==> src/rtl/ekf_stage_sched_pkg.sv <==
// Shared constants for the EKF stage scheduler and PE_config: opcodes,
// one-hot stage requests, stage status codes and error codes.
package ekf_stage_sched_pkg;

    localparam logic [1:0] OP_PRD = 2'b00;
    localparam logic [1:0] OP_NEW = 2'b01;
    localparam logic [1:0] OP_UPD = 2'b10;
    localparam logic [1:0] OP_ILL = 2'b11;

    localparam logic [2:0] STAGE_PRD   = 3'b001;
    localparam logic [2:0] STAGE_NEW   = 3'b010;
    localparam logic [2:0] STAGE_UPD   = 3'b100;
    localparam logic [2:0] STAGE_BUSY  = 3'b000;
    localparam logic [2:0] STAGE_READY = 3'b111;

    localparam logic [1:0] ERR_NONE   = 2'd0;
    localparam logic [1:0] ERR_FULL   = 2'd1;
    localparam logic [1:0] ERR_BAD_ID = 2'd2;
    localparam logic [1:0] ERR_FAIL   = 2'd3;

    function automatic logic [2:0] op_to_stage(input logic [1:0] op);
        case (op)
            OP_PRD:  op_to_stage = STAGE_PRD;
            OP_NEW:  op_to_stage = STAGE_NEW;
            OP_UPD:  op_to_stage = STAGE_UPD;
            default: op_to_stage = STAGE_BUSY;
        endcase
    endfunction

endpackage

==> src/rtl/ekf_stage_sched_dim_calc.sv <==
// Combinational covariance dimension: landmark count -> rows (3 + 2*count)
// and lane groups (rows rounded up to a multiple of L, divided by L).
module ekf_dim_calc #(
    parameter int L         = 4,
    parameter int GROUP_LEN = 16
) (
    input  logic [GROUP_LEN-1:0] count,
    output logic [GROUP_LEN-1:0] cov_row_num,
    output logic [GROUP_LEN-1:0] group_num
);

    localparam int LOG2_L = $clog2(L);

    logic [GROUP_LEN-1:0] rows;

    assign rows        = GROUP_LEN'(3) + (count << 1);
    assign cov_row_num = rows;
    assign group_num   = (rows + GROUP_LEN'(L - 1)) >> LOG2_L;

endmodule

==> src/rtl/ekf_stage_sched.sv <==
// EKF step scheduler: accepts PRD/NEW/UPD commands, issues one-hot stage_val to
// PE_config, tracks completion and the landmark count. Optional: STAGE_TIMEOUT_EN.
module ekf_stage_sched
    import ekf_stage_sched_pkg::*;
#(
    parameter int L              = 4,
    parameter int GROUP_LEN      = 16,
    parameter int MAX_LANDMARK   = 500,
    parameter int TIMEOUT_CYCLES = 65535
) (
    input  logic                 clk,
    input  logic                 sys_rst,
    input  logic                 cmd_val,
    output logic                 cmd_rdy,
    input  logic [1:0]           cmd_op,
    input  logic [GROUP_LEN-1:0] cmd_lm_id,
    output logic [2:0]           stage_val,
    input  logic [2:0]           stage_rdy,
    output logic [GROUP_LEN-1:0] landmark_num,
    output logic [GROUP_LEN-1:0] cov_row_num,
    output logic [GROUP_LEN-1:0] group_num,
    output logic [GROUP_LEN-1:0] lm_count,
    output logic                 done,
    output logic                 err,
    output logic [1:0]           err_code,
    output logic [1:0]           state_dbg
);

    // Command handshake: a command transfers on a rising edge where
    // cmd_val && cmd_rdy; cmd_rdy is only offered in IDLE with PE_config ready.
    localparam logic [1:0] S_IDLE  = 2'd0;
    localparam logic [1:0] S_ISSUE = 2'd1;
    localparam logic [1:0] S_WAIT  = 2'd2;
    localparam logic [1:0] S_DONE  = 2'd3;

    logic [1:0]           state;
    logic [GROUP_LEN-1:0] count;
    logic [1:0]           op_q;
    logic                 err_q;
    logic [1:0]           code_q;
    logic [1:0]           chk_code;
    logic [GROUP_LEN-1:0] cov_next;
    logic [GROUP_LEN-1:0] grp_next;
    logic                 rdy_all;
    logic                 rdy_busy;
    logic                 accept;
    logic                 tmo_hit;

    assign rdy_all  = (stage_rdy == STAGE_READY);
    assign rdy_busy = (stage_rdy == STAGE_BUSY);
    assign cmd_rdy  = (state == S_IDLE) && rdy_all;
    assign accept   = cmd_val && cmd_rdy;

    ekf_dim_calc #(
        .L         (L),
        .GROUP_LEN (GROUP_LEN)
    ) u_dim_calc (
        .count       (count),
        .cov_row_num (cov_next),
        .group_num   (grp_next)
    );

    always_comb begin
        chk_code = ERR_NONE;
        case (cmd_op)
            OP_PRD: chk_code = ERR_NONE;
            OP_NEW: if (count == GROUP_LEN'(MAX_LANDMARK)) chk_code = ERR_FULL;
            OP_UPD: if (cmd_lm_id >= count) chk_code = ERR_BAD_ID;
            default: chk_code = ERR_FAIL;
        endcase
    end

`ifdef STAGE_TIMEOUT_EN
    localparam int TW = $clog2(TIMEOUT_CYCLES + 1);

    logic [TW-1:0] tmo_cnt;

    always_ff @(posedge clk or posedge sys_rst) begin
        if (sys_rst) begin
            tmo_cnt <= '0;
        end else if (accept) begin
            tmo_cnt <= '0;
        end else if ((state == S_ISSUE || state == S_WAIT) && !tmo_hit) begin
            tmo_cnt <= tmo_cnt + TW'(1);
        end
    end

    assign tmo_hit = (tmo_cnt == TW'(TIMEOUT_CYCLES - 1));
`else
    // Without the watchdog the limit has no effect; this folds to constant 0.
    assign tmo_hit = (TIMEOUT_CYCLES < 0);
`endif

    always_ff @(posedge clk or posedge sys_rst) begin
        if (sys_rst) begin
            state        <= S_IDLE;
            count        <= '0;
            op_q         <= OP_PRD;
            err_q        <= 1'b0;
            code_q       <= ERR_NONE;
            landmark_num <= '0;
            cov_row_num  <= '0;
            group_num    <= '0;
        end else begin
            case (state)
                S_IDLE: begin
                    if (accept) begin
                        op_q        <= cmd_op;
                        err_q       <= (chk_code != ERR_NONE);
                        code_q      <= chk_code;
                        cov_row_num <= cov_next;
                        group_num   <= grp_next;
                        if (cmd_op == OP_NEW)      landmark_num <= count;
                        else if (cmd_op == OP_UPD) landmark_num <= cmd_lm_id;
                        else                       landmark_num <= '0;
                        // Rejected commands skip PE_config entirely.
                        state <= (chk_code != ERR_NONE) ? S_DONE : S_ISSUE;
                    end
                end
                S_ISSUE: begin
                    if (tmo_hit) begin
                        err_q  <= 1'b1;
                        code_q <= ERR_FAIL;
                        state  <= S_DONE;
                    end else if (rdy_busy) begin
                        state <= S_WAIT;
                    end
                end
                S_WAIT: begin
                    if (tmo_hit) begin
                        err_q  <= 1'b1;
                        code_q <= ERR_FAIL;
                        state  <= S_DONE;
                    end else if (rdy_all) begin
                        // Count moves on the same edge that raises done.
                        if (op_q == OP_NEW) count <= count + GROUP_LEN'(1);
                        state <= S_DONE;
                    end
                end
                default: begin
                    err_q  <= 1'b0;
                    code_q <= ERR_NONE;
                    state  <= S_IDLE;
                end
            endcase
        end
    end

    assign stage_val = (state == S_ISSUE) ? op_to_stage(op_q) : STAGE_BUSY;
    assign done      = (state == S_DONE);
    assign err       = done && err_q;
    assign err_code  = done ? code_q : ERR_NONE;
    assign lm_count  = count;
    assign state_dbg = state;

endmodule

==> config.mk <==
export PLATFORM = asap7
export DESIGN_NAME = ekf_stage_sched
export DESIGN_NICKNAME = d
export VERILOG_FILES = /design/src/rtl/ekf_stage_sched_pkg.sv /design/src/rtl/ekf_stage_sched_dim_calc.sv /design/src/rtl/ekf_stage_sched.sv
export SDC_FILE = /design/constraint.sdc
export NUM_CORES = 1
export LEC_CHECK = 0
export BUFFER_PORTS_ARGS = -buffer_cell BUFx2_ASAP7_75t_R
export CAP_MARGIN = 5
export CORE_ASPECT_RATIO = 2
export CORE_UTILIZATION = 51
export CORNER = WC
export DETAILED_ROUTE_END_ITERATION = 16
export PLACE_DENSITY = 0.77
export SYNTH_ARGS = -nofsm -noshare
export SYNTH_HDL_FRONTEND = slang
export SYNTH_SLANG_ARGS = --single-unit
==> constraint.sdc <==
# times in ps, capacitances in fF
create_clock -name clk -period 440 [get_ports clk]
set_input_delay 0 -clock clk [delete_from_list [all_inputs] [get_ports clk]]
set_output_delay 0 -clock clk [all_outputs]
set_load 5 [all_outputs]
==> asap7_excerpts/config.mk <==
# Some lines of asap7/config.mk
# The design's config.mk overrides what is set with ?=.
export DONT_USE_CELLS          = *x1p*_ASAP7* *xp*_ASAP7*
export DONT_USE_CELLS          += SDF* ICG*
export IO_PLACER_H             ?= M4
export IO_PLACER_V             ?= M5
export MIN_ROUTING_LAYER       ?= M2
export MIN_CLK_ROUTING_LAYER   ?= M4
export MAX_ROUTING_LAYER       ?= M7
==> asap7_excerpts/tech.lef <==
# Some lines of asap7/lef/asap7_tech_1x_201209.lef
LAYER M2
  TYPE ROUTING ;
  DIRECTION HORIZONTAL ;
  WIDTH 0.018 ;
  PITCH 0.045 0.036 ;
END M2
LAYER M3
  TYPE ROUTING ;
  DIRECTION VERTICAL ;
  PITCH 0.036 ;
  WIDTH 0.018 ;
END M3
LAYER M4
  TYPE ROUTING ;
  DIRECTION HORIZONTAL ;
  PITCH 0.048 ;
  WIDTH 0.024 ;
END M4
LAYER M5
  TYPE ROUTING ;
  DIRECTION VERTICAL ;
  PITCH 0.048 ;
  WIDTH 0.024 ;
END M5
LAYER M6
  TYPE ROUTING ;
  DIRECTION HORIZONTAL ;
  PITCH 0.064 ;
  WIDTH 0.032 ;
END M6
LAYER M7
  TYPE ROUTING ;
  DIRECTION VERTICAL ;
  PITCH 0.064 ;
  WIDTH 0.032 ;
  TYPE ROUTING ;
  DIRECTION VERTICAL ;
END M7
# Some lines of asap7/lef/asap7sc7p5t_28_R_1x_220121a.lef
SITE asap7sc7p5t
  CLASS CORE ;
  SIZE 0.054 BY 0.270 ;
END asap7sc7p5t
==> asap7_excerpts/setRC.tcl <==
# Some lines of asap7/setRC.tcl
# Resistance in kohm and capacitance in fF, per um of wire. Final timing uses extracted values instead.
set_layer_rc -layer M2 -resistance 4.62311E-02 -capacitance 1.84542E-01
set_layer_rc -layer M3 -resistance 3.63251E-02 -capacitance 1.53955E-01
set_layer_rc -layer M4 -resistance 2.03083E-02 -capacitance 1.89434E-01
set_layer_rc -layer M5 -resistance 1.93005E-02 -capacitance 1.71593E-01
set_layer_rc -layer M6 -resistance 1.18619E-02 -capacitance 1.76146E-01
set_layer_rc -layer M7 -resistance 1.25311E-02 -capacitance 1.47030E-01
set_wire_rc -signal -resistance 3.23151E-02 -capacitance 1.73323E-01
set_wire_rc -clock -resistance 5.13971E-02 -capacitance 1.44549E-01
==> asap7_excerpts/cells.lib <==
/* An excerpt, not the whole library; the values are those that the flow read. It holds, for a
   selection of cell families, the type with the most instances after synthesis (run 1). Some cells
   of the worst setup path after layout (run 1) are included. Delay tables are given for some arcs
   of that path, cut to the rows and columns near its slews and loads. Where several tables fit an
   arc's edges, the slowest sets its delay; tables that set no delay on this path are left out.
   Further tables are examples, with their first few index points only. Units and nominal
   conditions, the same in each file, are given once. Everything else is left out. */
/* asap7/lib/NLDM/asap7sc7p5t_AO_RVT_SS_nldm_211120.lib.gz */
library (asap7sc7p5t_AO_RVT_SS_nldm_211120) {
  delay_model : table_lookup;
  capacitive_load_unit (1,ff);
  leakage_power_unit : "1pW";
  time_unit : "1ps";
  voltage_unit : "1V";
  nom_temperature : 100;
  nom_voltage : 0.63;
  operating_conditions (PVT_0P63V_100C) {
    process : 1;
    temperature : 100;
    voltage : 0.63;
  }
  cell (AO21x1_ASAP7_75t_R) {
    area : 0.08748;
    leakage_power () {
      value : 1595.57;
    }
    pin (Y) {
      direction : output;
      function : "(A1 * A2) + (B)";
      max_capacitance : 46.08;
    }
    pin (A1) {
      direction : input;
      capacitance : 0.514506;
    }
    pin (A2) {
      direction : input;
      capacitance : 0.528252;
    }
    pin (B) {
      direction : input;
      capacitance : 0.529141;
    }
  }
}
/* asap7/lib/NLDM/asap7sc7p5t_INVBUF_RVT_SS_nldm_220122.lib.gz */
library (asap7sc7p5t_INVBUF_RVT_SS_nldm_211120) {
  lu_table_template (delay_template_7x7_x1) {
    variable_1 : input_net_transition;
    variable_2 : total_output_net_capacitance;
  }
  cell (BUFx2_ASAP7_75t_R) {
    area : 0.0729;
    leakage_power () {
      value : 1885.9;
    }
    pin (Y) {
      direction : output;
      function : "A";
      max_capacitance : 92.16;
    }
    pin (A) {
      direction : input;
      capacitance : 0.5065;
    }
  }
  cell (BUFx3_ASAP7_75t_R) {
    area : 0.08748;
    pin (Y) {
      direction : output;
      function : "A";
      max_capacitance : 92.16;
      timing () {
        related_pin : "A";
        timing_sense : positive_unate;
        timing_type : combinational;
        cell_fall (delay_template_7x7_x1) {
          index_1 ("10, 20, 40, 80");
          index_2 ("2.88, 5.76, 11.52");
          values ( \
            "29.8185, 35.4588, 45.4512", \
            "33.4763, 39.1304, 49.1311", \
            "40.4033, 46.0787, 56.0753", \
            "51.3206, 57.2445, 67.4644" \
          );
        }
      }
    }
    pin (A) {
      direction : input;
      capacitance : 0.587707;
    }
  }
  cell (INVx1_ASAP7_75t_R) {
    area : 0.04374;
    leakage_power () {
      value : 707.158;
    }
    pin (Y) {
      direction : output;
      function : "!A";
      max_capacitance : 46.08;
    }
    pin (A) {
      direction : input;
      capacitance : 0.578766;
    }
  }
}
/* asap7/lib/NLDM/asap7sc7p5t_OA_RVT_SS_nldm_211120.lib.gz */
library (asap7sc7p5t_OA_RVT_SS_nldm_211120) {
  cell (OA21x2_ASAP7_75t_R) {
    area : 0.10206;
    leakage_power () {
      value : 2495.68;
    }
    pin (Y) {
      direction : output;
      function : "(A1 * B) + (A2 * B)";
      max_capacitance : 92.16;
    }
    pin (A1) {
      direction : input;
      capacitance : 0.513005;
    }
    pin (A2) {
      direction : input;
      capacitance : 0.542924;
    }
    pin (B) {
      direction : input;
      capacitance : 0.531608;
    }
  }
}
/* asap7/lib/NLDM/asap7sc7p5t_SEQ_RVT_SS_nldm_220123.lib */
library (asap7sc7p5t_SEQ_RVT_SS_nldm_220123) {
  lu_table_template (delay_template_7x7) {
    variable_1 : input_net_transition;
    variable_2 : total_output_net_capacitance;
  }
  power_lut_template (passive_power_template_7x1) {
    variable_1 : input_transition_time;
  }
  cell (DFFASRHQNx1_ASAP7_75t_R) {
    area : 0.37908;
    leakage_power () {
      value : 4004.39;
    }
    pin (QN) {
      direction : output;
      function : "IQN";
      max_capacitance : 46.08;
      timing () {
        related_pin : "CLK";
        timing_sense : non_unate;
        timing_type : rising_edge;
        cell_fall (delay_template_7x7) {
          index_1 ("20, 40");
          index_2 ("0.72, 1.44, 2.88");
          values ( \
            "85.879, 95.2297, 109.433", \
            "92.7843, 102.134, 116.347" \
          );
        }
      }
    }
    pin (CLK) {
      direction : input;
      capacitance : 0.433982;
      internal_power () {
        when : "(!D * !RESETN * !SETN * !QN)";
        rise_power (passive_power_template_7x1) {
          index_1 ("5, 10, 20");
          values ( \
            "0.212268, 0.210696, 0.208206" \
          );
        }
      }
    }
    pin (D) {
      direction : input;
      capacitance : 0.527811;
    }
    pin (RESETN) {
      direction : input;
      capacitance : 0.704025;
    }
    pin (SETN) {
      direction : input;
      capacitance : 1.02641;
    }
    ff (IQN,IQNN) {
      clear : "!SETN";
      clocked_on : "CLK";
      next_state : "!D";
      preset : "!RESETN";
    }
  }
}
/* asap7/lib/NLDM/asap7sc7p5t_SIMPLE_RVT_SS_nldm_211120.lib.gz */
library (asap7sc7p5t_SIMPLE_RVT_SS_nldm_211120) {
  lu_table_template (delay_template_7x7_x1) {
    variable_1 : input_net_transition;
    variable_2 : total_output_net_capacitance;
  }
  cell (OR2x2_ASAP7_75t_R) {
    area : 0.08748;
    pin (Y) {
      direction : output;
      function : "(A) + (B)";
      max_capacitance : 92.16;
      timing () {
        related_pin : "A";
        timing_sense : positive_unate;
        timing_type : combinational;
        cell_fall (delay_template_7x7_x1) {
          index_1 ("20, 40");
          index_2 ("5.76, 11.52, 23.04");
          values ( \
            "53.2617, 68.3489, 96.7655", \
            "58.1488, 73.2201, 101.653" \
          );
        }
      }
    }
    pin (A) {
      direction : input;
      capacitance : 0.473034;
    }
    pin (B) {
      direction : input;
      capacitance : 0.486821;
    }
  }
  cell (OR3x1_ASAP7_75t_R) {
    area : 0.08748;
    pin (Y) {
      direction : output;
      function : "(A) + (B) + (C)";
      max_capacitance : 46.08;
      timing () {
        related_pin : "C";
        timing_sense : positive_unate;
        timing_type : combinational;
        cell_fall (delay_template_7x7_x1) {
          index_1 ("10, 20, 40, 80");
          index_2 ("1.44, 2.88");
          values ( \
            "49.8127, 58.8612", \
            "51.8108, 60.8392", \
            "55.4759, 64.4735", \
            "61.5917, 70.8082" \
          );
        }
      }
    }
    pin (A) {
      direction : input;
      capacitance : 0.549179;
    }
    pin (B) {
      direction : input;
      capacitance : 0.510903;
    }
    pin (C) {
      direction : input;
      capacitance : 0.511424;
    }
  }
  cell (OR4x1_ASAP7_75t_R) {
    area : 0.10206;
    pin (Y) {
      direction : output;
      function : "(A) + (B) + (C) + (D)";
      max_capacitance : 46.08;
      timing () {
        related_pin : "B";
        timing_sense : positive_unate;
        timing_type : combinational;
        cell_fall (delay_template_7x7_x1) {
          index_1 ("40, 80, 160");
          index_2 ("1.44, 2.88");
          values ( \
            "66.5584, 76.6712", \
            "74.5163, 84.7357", \
            "86.1476, 96.8014" \
          );
        }
      }
    }
    pin (A) {
      direction : input;
      capacitance : 0.553988;
    }
    pin (B) {
      direction : input;
      capacitance : 0.50988;
    }
    pin (C) {
      direction : input;
      capacitance : 0.505853;
    }
    pin (D) {
      direction : input;
      capacitance : 0.524946;
    }
  }
  cell (XNOR2x2_ASAP7_75t_R) {
    area : 0.16038;
    pin (Y) {
      direction : output;
      function : "(A * B) + (!A * !B)";
      max_capacitance : 92.16;
      timing () {
        related_pin : "B";
        timing_sense : negative_unate;
        timing_type : combinational;
        when : "!A";
        cell_rise (delay_template_7x7_x1) {
          index_1 ("20, 40");
          index_2 ("1.44, 2.88, 5.76");
          values ( \
            "46.7809, 52.0103, 61.6559", \
            "52.4053, 57.6436, 67.4198" \
          );
        }
      }
    }
    pin (A) {
      direction : input;
      capacitance : 0.902191;
    }
    pin (B) {
      direction : input;
      capacitance : 0.858791;
    }
  }
}
# Word level (Yosys, flattened, before mapping)
# Cells that the tools add are included.
[totals]
register_bits = 69
latchBits = 0
ramBits = 0
romBits = 0
in_bits = 24
output_inout_bits = 74
elab_cells = 55
memories = 0
[op_classes]
n_addsub = 3
mul = 0
div_mod_pow = 0
order_cmp = 1
n_eq_ne = 12
shift = 0
n_mux = 17
bitwise_logic = 1
n_reduce_logical = 13
[op_table]
columns = ["operator", "count"]
rows = [
  ["two-way mux 16 bit", 2],
  ["adder 16 x 1 -> 16 bit, second input constant", 1],
  ["adder 16 x 2 -> 16 bit, second input constant", 1],
  ["adder 2 x 16 -> 16 bit, first input constant", 1],
  ["equality test 16 x 9 -> 1 bit, second input constant", 1],
  [">= comparator 16 bit", 1],
  ["two-way mux 2 bit", 7],
  ["one-hot mux 2 bit (3 select lines)", 2],
  ["one-hot mux 3 bit (3 select lines)", 1],
  ["equality test 2 bit, second input constant", 4],
  ["equality test 2 x 1 -> 1 bit, second input constant", 3],
  ["zero test 2 bit", 3],
  ["inequality test 2 bit, second input constant", 3],
  ["AND reduction 3 bit", 2],
  ["one-hot mux 2 bit (2 select lines)", 1],
  ["AND reduction 2 bit", 2],
  ["equality test 3 bit, second input constant", 1],
  ["logical AND 1 bit", 3],
  ["zero test 3 bit", 1],
  ["two-way mux 3 bit", 1],
  ["two-way mux 1 bit", 2],
  ["one-hot mux 1 bit (2 select lines)", 1],
  ["nonzero test 2 bit", 1],
  ["OR reduction 2 bit", 1],
  ["NOT 1 bit", 1],
]

# Logic depth before layout (Yosys ltp)
# Gate-level depths: netlist (run 1).
[logic_depth]
depth_word = 7
depth_mapped = 9
depth_no_buf = 6

# Modules after synthesis
# From an unflattened synthesis (run 1), not the netlist that was laid out.
[hier_totals]
cells_unflattened = 453
area_unflattened_um2 = 64.094
[by_module_without_submodules]
columns = ["mod", "instances", "cells_per_inst", "area_per_inst_um2", "seq_area_each_um2"]
rows = [
  ["ekf_stage_sched", 1, 380, 55.010, 26.915],
  ["ekf_dim_calc", 1, 73, 9.083, 0.000],
]

# Least setup slack after synthesis (run 1)
# Ideal clock, no wire load.
[synth_timing]
path_type = "register to register"
startpoint = "reg count[2], in the netlist lm_count[2]"
endpoint = "reg group_num[13]"
setup_time_ps = 34.2
arrival_ps = 459.3
t_required_ps = 405.8
setup_slack_ps = -53.4
stages_incl_launch_ff = 9
path_buffers = 2
period_less_slack_ps = 493.4
cell_sequence = "DFFASRHQNx1 -> BUFx6f -> OR4x1 -> BUFx6f -> OR3x1 -> OR3x2 -> XNOR2x1 -> XNOR2x1 -> OA21x2"
[synth_via]
elab_chain_cells = 2
[synth_lines]
columns = ["item", "line", "text"]
rows = [
  ["start, declared", "ekf_stage_sched.sv:37", "logic [GROUP_LEN-1:0] count;"],
  ["start signal, assigned", "ekf_stage_sched.sv:136", "if (op_q == OP_NEW) count <= count + GROUP_LEN'(1);"],
  ["adder 2 x 16 -> 16 bit", "ekf_stage_sched_dim_calc.sv:16", "assign rows = GROUP_LEN'(3) + (count << 1);"],
  ["adder 16 x 2 -> 16 bit", "ekf_stage_sched_dim_calc.sv:18", "assign group_num = (rows + GROUP_LEN'(L - 1)) >> LOG2_L;"],
  ["end signal, assigned", "ekf_stage_sched.sv:112", "group_num <= grp_next;"],
  ["end, declared", "ekf_stage_sched.sv:21", "output logic [GROUP_LEN-1:0] group_num,"],
]
# Every way passes these cells.
# A chain may end at the register's enable or synchronous reset.

# Final worst setup path (run 1)
[layout_timing]
startpoint = "reg count[0], in the netlist lm_count[0]"
endpoint = "reg count[8], in the netlist lm_count[8]"
[layout_via]
elab_chain_cells = 1
[layout_lines]
columns = ["item", "line"]
rows = [
  ["adder 16 x 1 -> 16 bit", "ekf_stage_sched.sv:136"],
]
# Every way passes these cells.

# The excerpt's cells in the synthesized netlist (run 1)
[synth_cell_usage]
columns = ["lib_cell", "count", "total_area_um2"]
rows = [
  ["INVx1", 76, 3.324],
  ["DFFASRHQNx1", 69, 26.157],
  ["OA21x2", 37, 3.776],
  ["AO21x1", 33, 2.887],
  ["BUFx2", 24, 1.750],
  ["XNOR2x2", 22, 3.528],
  ["OR2x2", 15, 1.312],
  ["OR3x1", 10, 0.875],
  ["OR4x1", 6, 0.612],
  ["BUFx3", 3, 0.262],
  ["other types (28)", 134, 15.236],
  ["all cells", 429, 59.720],
]

# Slew, load and delay along the final worst setup path (run 1)
# Extracted parasitics: loads include the wires, and delays are computed at the effective capacitance, not at the whole load.
[layout_path_start]
path_type = "register to register"
launch_clk_at_ps = 92.1
[layout_arcs]
columns = ["lib_cell", "pins", "edges", "input_wire_delay_ps", "in_slew_ps", "fanout", "load_cap_fF", "cell_delay_ps"]
rows = [
  ["DFFASRHQNx1", "CLK->QN", "rise->fall", 0.0, 34.4, 2, 1.55, 101.2],
  ["OR4x1", "B->Y", "fall->fall", 0.2, 45.9, 3, 2.22, 73.1],
  ["BUFx3", "A->Y", "fall->fall", 0.2, 38.7, 5, 3.08, 40.3],
  ["OR3x1", "C->Y", "fall->fall", 0.2, 18.4, 3, 2.09, 55.5],
  ["OR2x2", "A->Y", "fall->fall", 0.1, 33.7, 5, 5.83, 56.6],
  ["OR3x1", "C->Y", "fall->fall", 0.5, 40.1, 2, 1.48, 55.7],
  ["XNOR2x2", "B->Y", "fall->rise", 0.1, 27.4, 1, 0.64, 46.0],
]
[layout_path_end]
arrival_ps = 521.7
t_required_ps = 502.9
setup_slack_ps = -18.7

==> results.yml, run 1 <==
route:
  vias: 4898
  drt-wirelength-per-cell_um: 1.92
  wl_um: 1500
  drt_iter0_drc: 128
  vias_per_cell: 6.28
  postRouteAntennaNets: 0
  drcViolationCount: 0
  dr.pass1.iters: 4
power_and_ir_drop:
  p_leak_uw: 0.851
  total_power_uw: 768
  p_per_area_nw_per_um2: 9650
  ir_worst_vdd_mv: 2.98
synth:
  synth_top_area_cell: "DFFASRHQNx1"
  syn_inst: 429
  synth_cell_type_count: 38
  ys_ff_latch: 69
  netlist_area_um2: 59.7
  avgSynthCellArea_um2: 0.139
  yosysSeqAreaShare_pct: 43.8
  synth.area.top_cells: "DFFASRHQNx1 44%, OA21x2 6.3%, XNOR2x2 5.9%"
  synth_warnings: 1
  synth_top_area_share_pct: 43.8
timing:
  fmax_mhz: 2180
  fin_ws_ps: -18.7
  tightest_slew_ps: 226
  hold_violations: 0
  rsz0062_at_grt: "yes"
  post-route-min-period_ps: 459
  period_share_pct: 104
  fin_skew_ps: 6.84
  fin_tns_setup_ps: -152
  finalSetupViolations: 18
  max_slew_margin_pct: 29.5
  slew_violations: 0
placed_design:
  dp.cells: 722
  routabilityCongestion: 0.553
  placed_area_um2: 74.3
  dpl_worst_slack_ps: -13.8
  place_hpwl_um: 1140
  port_buffers: 95
finish:
  final_area_um2: 79.6
  fillCellCount: 642
  nets: 687
  syn_to_final_growth_pct: 33.3
  layout-drive-gt1-share_pct: 47.5
  antenna_cells: 0
  instances_no_fill: 780
clock_network:
  cts_buffers: 9
  clk_pin_slew_worst_paths_ps: 34
  cts_tree: "done"
  clock-sinks: 69
  insertion_delay_ps: 93
  clockBufferDepth: 2
  cts_max_level: 3
  cts-root-buf: "BUFx4"
die:
  die_w_um: 9.65
  ios: 98
  fp.coreArea_um2: 115
  dieHeight_um: 17.3
  initial_utilization_pct: 51.9
  row_count: 56
  die_area_um2: 167
outcome:
  failed_checks: "setup timing"
  outcome: "complete, but fails checks"
setup_path:
  worst_setup_path_end_kind: "register"
  path_common_cell: "OR3x1"
  critical-path-max-stage-delay_ps: 101
  rr_startpoint: "lm_count[0]"
  critPathRequiredTime_ps: 503
  path_max_fanout: 5
  worst_ep_arrival_time_ps: 522
  worstSetupPathType: "reg2reg"
  slowest_stage: "DFFASRHQNx1"
  path_cells: "OR4x1 > BUFx3 > OR3x1 > OR2x2 > OR3x1 > XNOR2x2"
  ff2ff_setup_slack_ps: -19
  worstRegToRegCells: 6
  crit_path_start_kind: "register"
  reg2reg_to: "lm_count[8]"
global_routing:
  grt_use_total_pct: 11.3
  grt_overflow: 0
  grt_pass1_vias: 4737
  grt_pass1_wl_um: 2340
  grt_max_degree: 48
min_path:
  min_path_cells: 4
  hold_end: "landmark_num[15]"
  hp-start: "cmd_lm_id[15]"
  hold_class: "in2reg"
run:
  maxCapViolCount: 0
==> through the flow <==
stage          util, %  hold WS [ps]
5_1_grt           69.2        0.0841
6_report          69.2          4.64
3_5_place_dp      64.6          65.7
4_1_cts           68.8         0.967
3_3_place_gp      64.6          63.1
2_1_floorplan        -          32.3
==> report_power, final <==
part / internal, µW / switching (µW) / total (µW)
Sequential: 223 / 25.3 / 248
Combinational: 170 / 244 / 414
Clock: 54.6 / 51.1 / 106
Total: 447 / 320 / 768
==> flip-flops by register name, indices dropped and copies added (netlist names) <==
signal	count
cov_row_num	16
landmark_num	16
lm_count	16
group_num	14
code_q	2
op_q	2
state_dbg	2
err_q	1
==> repair_timing <==
action	4_1_cts	5_1_grt
cloned	0	0
setup buffers	3	4
hold endpoints to repair	79	0
hold buffers	35	0
gates resized for setup	8	5
endpoints found under the setup margin	16	23
pin swaps	11	8
==> layout by cell type (no fill, tap or decap), types with 15 or more instances in the layout <==
cell | netlist | routed
AND2x2 | 19 | 19
AND3x1 | 19 | 17
AO21x1 | 33 | 33
AO221x1 | 17 | 17
BUFx2 | 24 | 170
DFFASRHQNx1 | 69 | 69
INVx1 | 76 | 74
OA21x2 | 37 | 37
OR2x2 | 15 | 15
TIEHIx1 | 1 | 69
XNOR2x2 | 22 | 22
==> cells in the mapped netlist, drive strengths merged <==
cell type,instances
AND2,19
AND3,19
AND4,6
AO21,33
AO22,5
AO221,17
AO31,1
AO32,1
AOI21,1
AOI211,1
AOI22,1
BUF,30
DFFASRHQN,69
INV,76
MAJ,1
NAND2,16
NOR2,8
NOR3,1
OA21,37
OA211,7
OA22,1
OA222,1
OA31,1
OAI21,9
OAI22,1
OR2,15
OR3,11
OR4,6
OR5,2
TIEHI,1
TIELO,1
XNOR2,27
XOR2,4
==> routing by layer <==
layer	wire length, µm	share of wire, %	vias to the layer above	GRT usage [%]
M1	-	-	1806	-
M2	429	29	2699	20.1
M3	876	58	324	26.9
M4	135	9.0	69	3.27
M5	60	4.0	0	3.78
M6	0	0	0	0
M7	0	0	-	0
==> critical path, delay by kind of cell (launching register included) <==
family,cells,cell delay (ps)
buf+inv,1,40
flops,1,101
simple gates,4,241
xor+xnor,1,46
==> layout make-up <==
class                           instances  area (µm²)  area share (%)
Clock buffer                           14        1.65            2.07
Clock inverter                          2       0.160           0.201
Inverter                               76        3.37            4.23
Multi-Input combinational cell        252        27.9            35.1
Sequential cell                        69        26.2            32.9
Tap cell                              112        3.27            4.10
Tie cell                               71        3.11            3.90
Timing Repair Buffer                  184        14.0            17.5
==> cells by family after synthesis <==
kind of cell	after synthesis	synth area share, %
adders and majority gates	1	0.220
xor gates and xnor gates	31	8.45
DFF	69	43.8
and+or+nand+nor	103	15.7
AOI/OAI and AO/OA	117	22.0
buffers and inverters	106	9.67
other	2	0.146
==> worst max-delay path by stage <==
stage | depth (start not counted) | endpoint | slack [ps] | start
floorplan | 8 | group_num[13] | -52 | lm_count[2]
global placement | 7 | group_num[7] | -6 | lm_count[0]
detailed placement | 6 | lm_count[15] | -14 | lm_count[8]
CTS | 6 | lm_count[15] | -14 | lm_count[4]
global route | 6 | lm_count[15] | -27 | lm_count[7]
finish | 6 | lm_count[8] | -19 | lm_count[0]
No activity file was read; power rests on OpenSTA's default activity.
==> inputs of run 2 (changes only) <==
Settings changed: BUFFER_PORTS_ARGS -buffer_cell BUFx2_ASAP7_75t_R to -buffer_cell BUFx4_ASAP7_75t_R.
==> run 2 against run 1 <==
The run still ends with setup timing unresolved. Count of clock-buffer cells in the layout down 2. Final cell count down 1.4%. Wire length down 1.5%. Combinational power up 11%. Die area unchanged. Utilization up 1.8 points. Critical path depth unchanged. Fmax up 1.2%. Worst setup slack better by 5.3 ps. Highest routed layer unchanged. Flip-flop and latch count unchanged. Critical endpoint unchanged. Power up 6.0%.
==> results.yml, run 2 (synthesized netlist as in run 1, its figures left out) <==
outcome:
  outcome: "complete, but fails checks"
  failed_checks: "setup timing"
finish:
  layout-drive-gt1-share_pct: 46.6
  syn_to_final_growth_pct: 36.8
  final_area_um2: 81.7
  antenna_cells: 0
  mostFrequentLayoutCell: "BUFx4"
  final_cell_mix: "104 x BUFx4, 74 x INVx1, 69 x DFFASRHQNx1, 69 x TIEHIx1, 62 x BUFx2"
  nets: 676
route:
  drt_iter0_drc: 94
  postRouteAntennaNets: 0
  vias_per_cell: 6.25
  vias: 4804
  dr.pass1.iters: 4
  wl_um: 1480
  drcViolationCount: 0
  drt-wirelength-per-cell_um: 1.92
die:
  fp.coreArea_um2: 115
  die_area_um2: 167
  row_count: 56
  ios: 98
  dieHeight_um: 17.3
  initial_utilization_pct: 51.9
  die_w_um: 9.65
timing:
  post-route-min-period_ps: 453
  finalSetupViolations: 11
  fin_skew_ps: 7.68
  max_slew_margin_pct: 30.0
  slew_violations: 0
  rsz0062_at_grt: "yes"
  tightest_slew_ps: 224
  fin_ws_ps: -13.4
  hold_violations: 0
  fmax_mhz: 2210
  period_share_pct: 103
  fin_tns_setup_ps: -58.6
  whs_ps: 3.32
setup_path:
  path_max_fanout: 6
  critPathRequiredTime_ps: 503
  crit_path_start_kind: "register"
  worstSetupPathType: "reg2reg"
  worst_ep_arrival_time_ps: 517
  worst_setup_path_end_kind: "register"
clock_network:
  clk_pin_slew_worst_paths_ps: 35
  cts-root-buf: "BUFx4"
  cts_buffers: 9
  clock-sinks: 69
  cts_tree: "done"
  insertion_delay_ps: 93
  cts_max_level: 3
  clockBufferDepth: 2
power_and_ir_drop:
  ir_worst_vdd_mv: 3.02
  p_per_area_nw_per_um2: 9970
  p_leak_uw: 0.936
  total_power_uw: 814
run:
  maxCapViolCount: 0
placed_design:
  placed_area_um2: 77.3
  place_hpwl_um: 1140
  dpl_worst_slack_ps: -9.49
  routabilityCongestion: 0.575
  port_buffers: 95
min_path:
  hold_class: "in2reg"
global_routing:
  grt_pass1_vias: 4642
  grt_pass1_wl_um: 2280
  grt_use_total_pct: 11.0
  grt_max_degree: 48
  grt_overflow: 0
run 2: cell types whose count changed in the layout (fill, tap and decap cells not counted), sizes merged:
cell,previous run,this run
BUF,198,185
INV,78,80
run 2: layout make-up:
class | count | area [µm²]
clock inverter | 4 | 0.335
inverter | 76 | 3.37
multi-input combinational | 252 | 28.0
tap | 112 | 3.27
tie | 71 | 3.11
timing repair buffer | 173 | 15.9
clock buffer | 12 | 1.50
fill | 620 | 33.4
sequential | 69 | 26.2
run 2: worst paths after layout:
path	from	cells past startpoint	slack (ps)	end
worst max-delay path	lm_count[0]	6	-13	lm_count[8]
worst max register to register	lm_count[0]	6	-13	lm_count[8]
worst min register to register	cov_row_num[2]	1	85	cov_row_num[2]
max in group asynchronous	sys_rst	5	276	landmark_num[6]
min in group asynchronous	sys_rst	4	18	group_num[10]
worst min-delay path	stage_rdy[0]	4	3	state_dbg[0]
run 2: metal layers:
layer / vias to the layer above / routed length, µm / part of all wire [%] / GRT usage, %
M5: 0 / 65 / 4.4 / 4.05
M6: 0 / 0 / 0 / 0
M2: 2636 / 419 / 28 / 19.5
M7: - / 0 / 0 / 0
M4: 71 / 132 / 8.9 / 3.12
M3: 311 / 862 / 58 / 26.0
M1: 1786 / - / - / -
run 2: where the power goes:
part / total (µW) / internal [µW] / leakage (µW) / switching [µW]
registers: 248 / 223 / 0.161 / 25.0
logic: 459 / 211 / 0.744 / 248
clock network: 107 / 53.1 / 0.0319 / 53.6
run 2: metrics by stage:
stage / utilization (%) / cells
6_report: 70.9 / 769
5_1_grt: 70.9 / 769
4_1_cts: 70.4 / 766
3_5_place_dp: 67.1 / 725
3_3_place_gp: 67.1 / 725
2_1_floorplan: - / 498
run 2: critical path, cell delays in order, from the launching register on:
cell,delay (ps)
DFFASRHQNx1,105
OR4x1,71
BUFx3,39
OR3x1,60
OR2x6,55
OR3x1,50
XNOR2x2,46
run 2: repair_timing:
item / 4_1_cts / 5_1_grt
setup buffers: 2 / 3
hold endpoints to repair: 79 / 0
setup endpoints to repair: 14 / 21
pin swaps: 7 / 13
resized for setup: 5 / 11
hold buffers: 23 / 0
cloned: 0 / 0
==> inputs of run 3 (changes only) <==
Settings changed: RECOVER_POWER set to 50.
==> run 3 against run 2 <==
The flow finishes with violations (slew limit, setup timing). Clock skew did not move. Non-clock buffer count stayed put. Largest cell class unchanged. Final cell count unchanged. Sequential share of layout area about the same. Critical path depth unchanged. Utilization down 0.076 points. Highest routed layer unchanged. Fmax unchanged. Wire length did not move. Global-route usage unchanged. Sequential power about the same.
==> results.yml, run 3 (synthesized netlist as in run 1, its figures left out) <==
outcome:
  outcome: "complete, but fails checks"
  failed_checks: "slew limit, setup timing"
global_routing:
  grt_overflow: 0
  grt_max_degree: 48
  grt_pass1_wl_um: 2280
  grt_use_total_pct: 11.0
  grt_pass1_vias: 4642
setup_path:
  critPathRequiredTime_ps: 503
  worst_ep_arrival_time_ps: 517
  path_max_fanout: 6
  worst_setup_path_end_kind: "register"
  worstSetupPathType: "reg2reg"
  crit_path_start_kind: "register"
placed_design:
  dp.cells: 725
  routabilityCongestion: 0.575
  placed_area_um2: 77.3
  place_hpwl_um: 1140
  dpl_worst_slack_ps: -9.49
  port_buffers: 95
min_path:
  hold_class: "in2reg"
finish:
  instances_no_fill: 769
  final_cell_mix: "104 x BUFx4, 75 x INVx1, 69 x DFFASRHQNx1, 69 x TIEHIx1, 62 x BUFx2"
  nets: 676
  final_area_um2: 81.6
  layout-drive-gt1-share_pct: 46.4
  syn_to_final_growth_pct: 36.6
  final_util_pct: 70.9
  mostFrequentLayoutCell: "BUFx4"
  antenna_cells: 0
die:
  die_area_um2: 167
  initial_utilization_pct: 51.9
  ios: 98
  fp.coreArea_um2: 115
  dieHeight_um: 17.3
  row_count: 56
  die_w_um: 9.65
route:
  wl_m3_um: 862
  vias: 4803
  drt-m2-wl_um: 419
  drt_iter0_drc: 94
  top_layer: "M5"
  vias_per_cell: 6.25
  dr.pass1.iters: 4
  wl_um: 1480
  drcViolationCount: 0
  drt-wirelength-per-cell_um: 1.92
  postRouteAntennaNets: 0
  wl_m4_um: 132
power_and_ir_drop:
  p_sw_share_pct: 40.1
  p_int_uw: 487
  p_leak_uw: 0.934
  p_per_area_nw_per_um2: 9980
  clockPowerShare_pct: 13.1
  p_switching_uw: 326
  combPwrFrac_pct: 56.4
  ir_worst_vdd_mv: 3.02
  power_frac_seq_pct: 30.5
clock_network:
  cts_buffers: 9
  cts-root-buf: "BUFx4"
  cts_max_level: 3
  clk_pin_slew_worst_paths_ps: 35
  insertion_delay_ps: 93
  clock-sinks: 69
  clockBufferDepth: 2
  cts_tree: "done"
timing:
  hold_violations: 0
  tightest_slew_ps: 623
  max_slew_margin_pct: -94.7
  rsz0062_at_grt: "yes"
  slew_violations: 48
  finalSetupViolations: 11
  fmax_mhz: 2210
  post-route-min-period_ps: 453
  fin_skew_ps: 7.68
  fin_tns_setup_ps: -58.6
  fin_ws_ps: -13.4
  period_share_pct: 103
run:
  maxCapViolCount: 0
-- run 3: power by group through the flow --
stage	Sequential (µW)	Clock (µW)	Combinational, µW
2_1_floorplan	250	0	302
3_3_place_gp	251	0	447
3_5_place_dp	252	0	450
4_1_cts	248	107	455
5_1_grt	251	112	475
6_report	248	107	459
-- run 3: timing repair --
item | in CTS | in global routing
pin swaps | 7 | 13
endpoints found under the setup margin | 14 | 21
setup buffers | 2 | 3
endpoints found under the hold margin | 79 | 0
gates resized for setup | 5 | 11
hold buffers | 23 | 0
cloned | 0 | 0
-- run 3: path summary, 6_finish.rpt --
| check | start | end | slack [ps] | cells after the start |
|---|---|---|---|---|
| setup / recovery | lm_count[0] | lm_count[8] | -13 | 6 |
| hold / removal | stage_rdy[0] | state_dbg[0] | 3 | 4 |
| setup reg to reg | lm_count[0] | lm_count[8] | -13 | 6 |
| hold reg to reg | cov_row_num[2] | cov_row_num[2] | 85 | 1 |
| max in group asynchronous | sys_rst | landmark_num[6] | 37 | 5 |
| min in group asynchronous | sys_rst | group_num[10] | 142 | 4 |
-- run 3: layer usage --
metal,vias to the layer above,GRT usage [%]
M1,1786,-
M2,2635,19.5
M3,311,26.0
M4,71,3.12
M5,0,4.05
M6,0,0
M7,-,0
-- run 3: worst max-delay path: stages (launching register included) --
cell and delay (ps):
DFFASRHQNx1 105, OR4x1 71, BUFx3 39, OR3x1 60
OR2x6 55, OR3x1 50, XNOR2x2 46
-- run 3: layout make-up --
cell class	instances	area (µm²)
inverters	76	3.34
fillers	622	33.5
tie cells	71	3.11
clock inverters	4	0.335
clock buffers	12	1.50
well taps	112	3.27
repair buffers	173	15.8
flip-flops and latches	69	26.2
multi-input cells	252	28.0
-- run 3: stage by stage --
stage	hold slack, ps	power [µW]
floorplan	32.3	552
global placement	67.5	697
detailed placement	68.0	701
CTS	0.0456	810
global route	1.52	837
finish	3.31	814
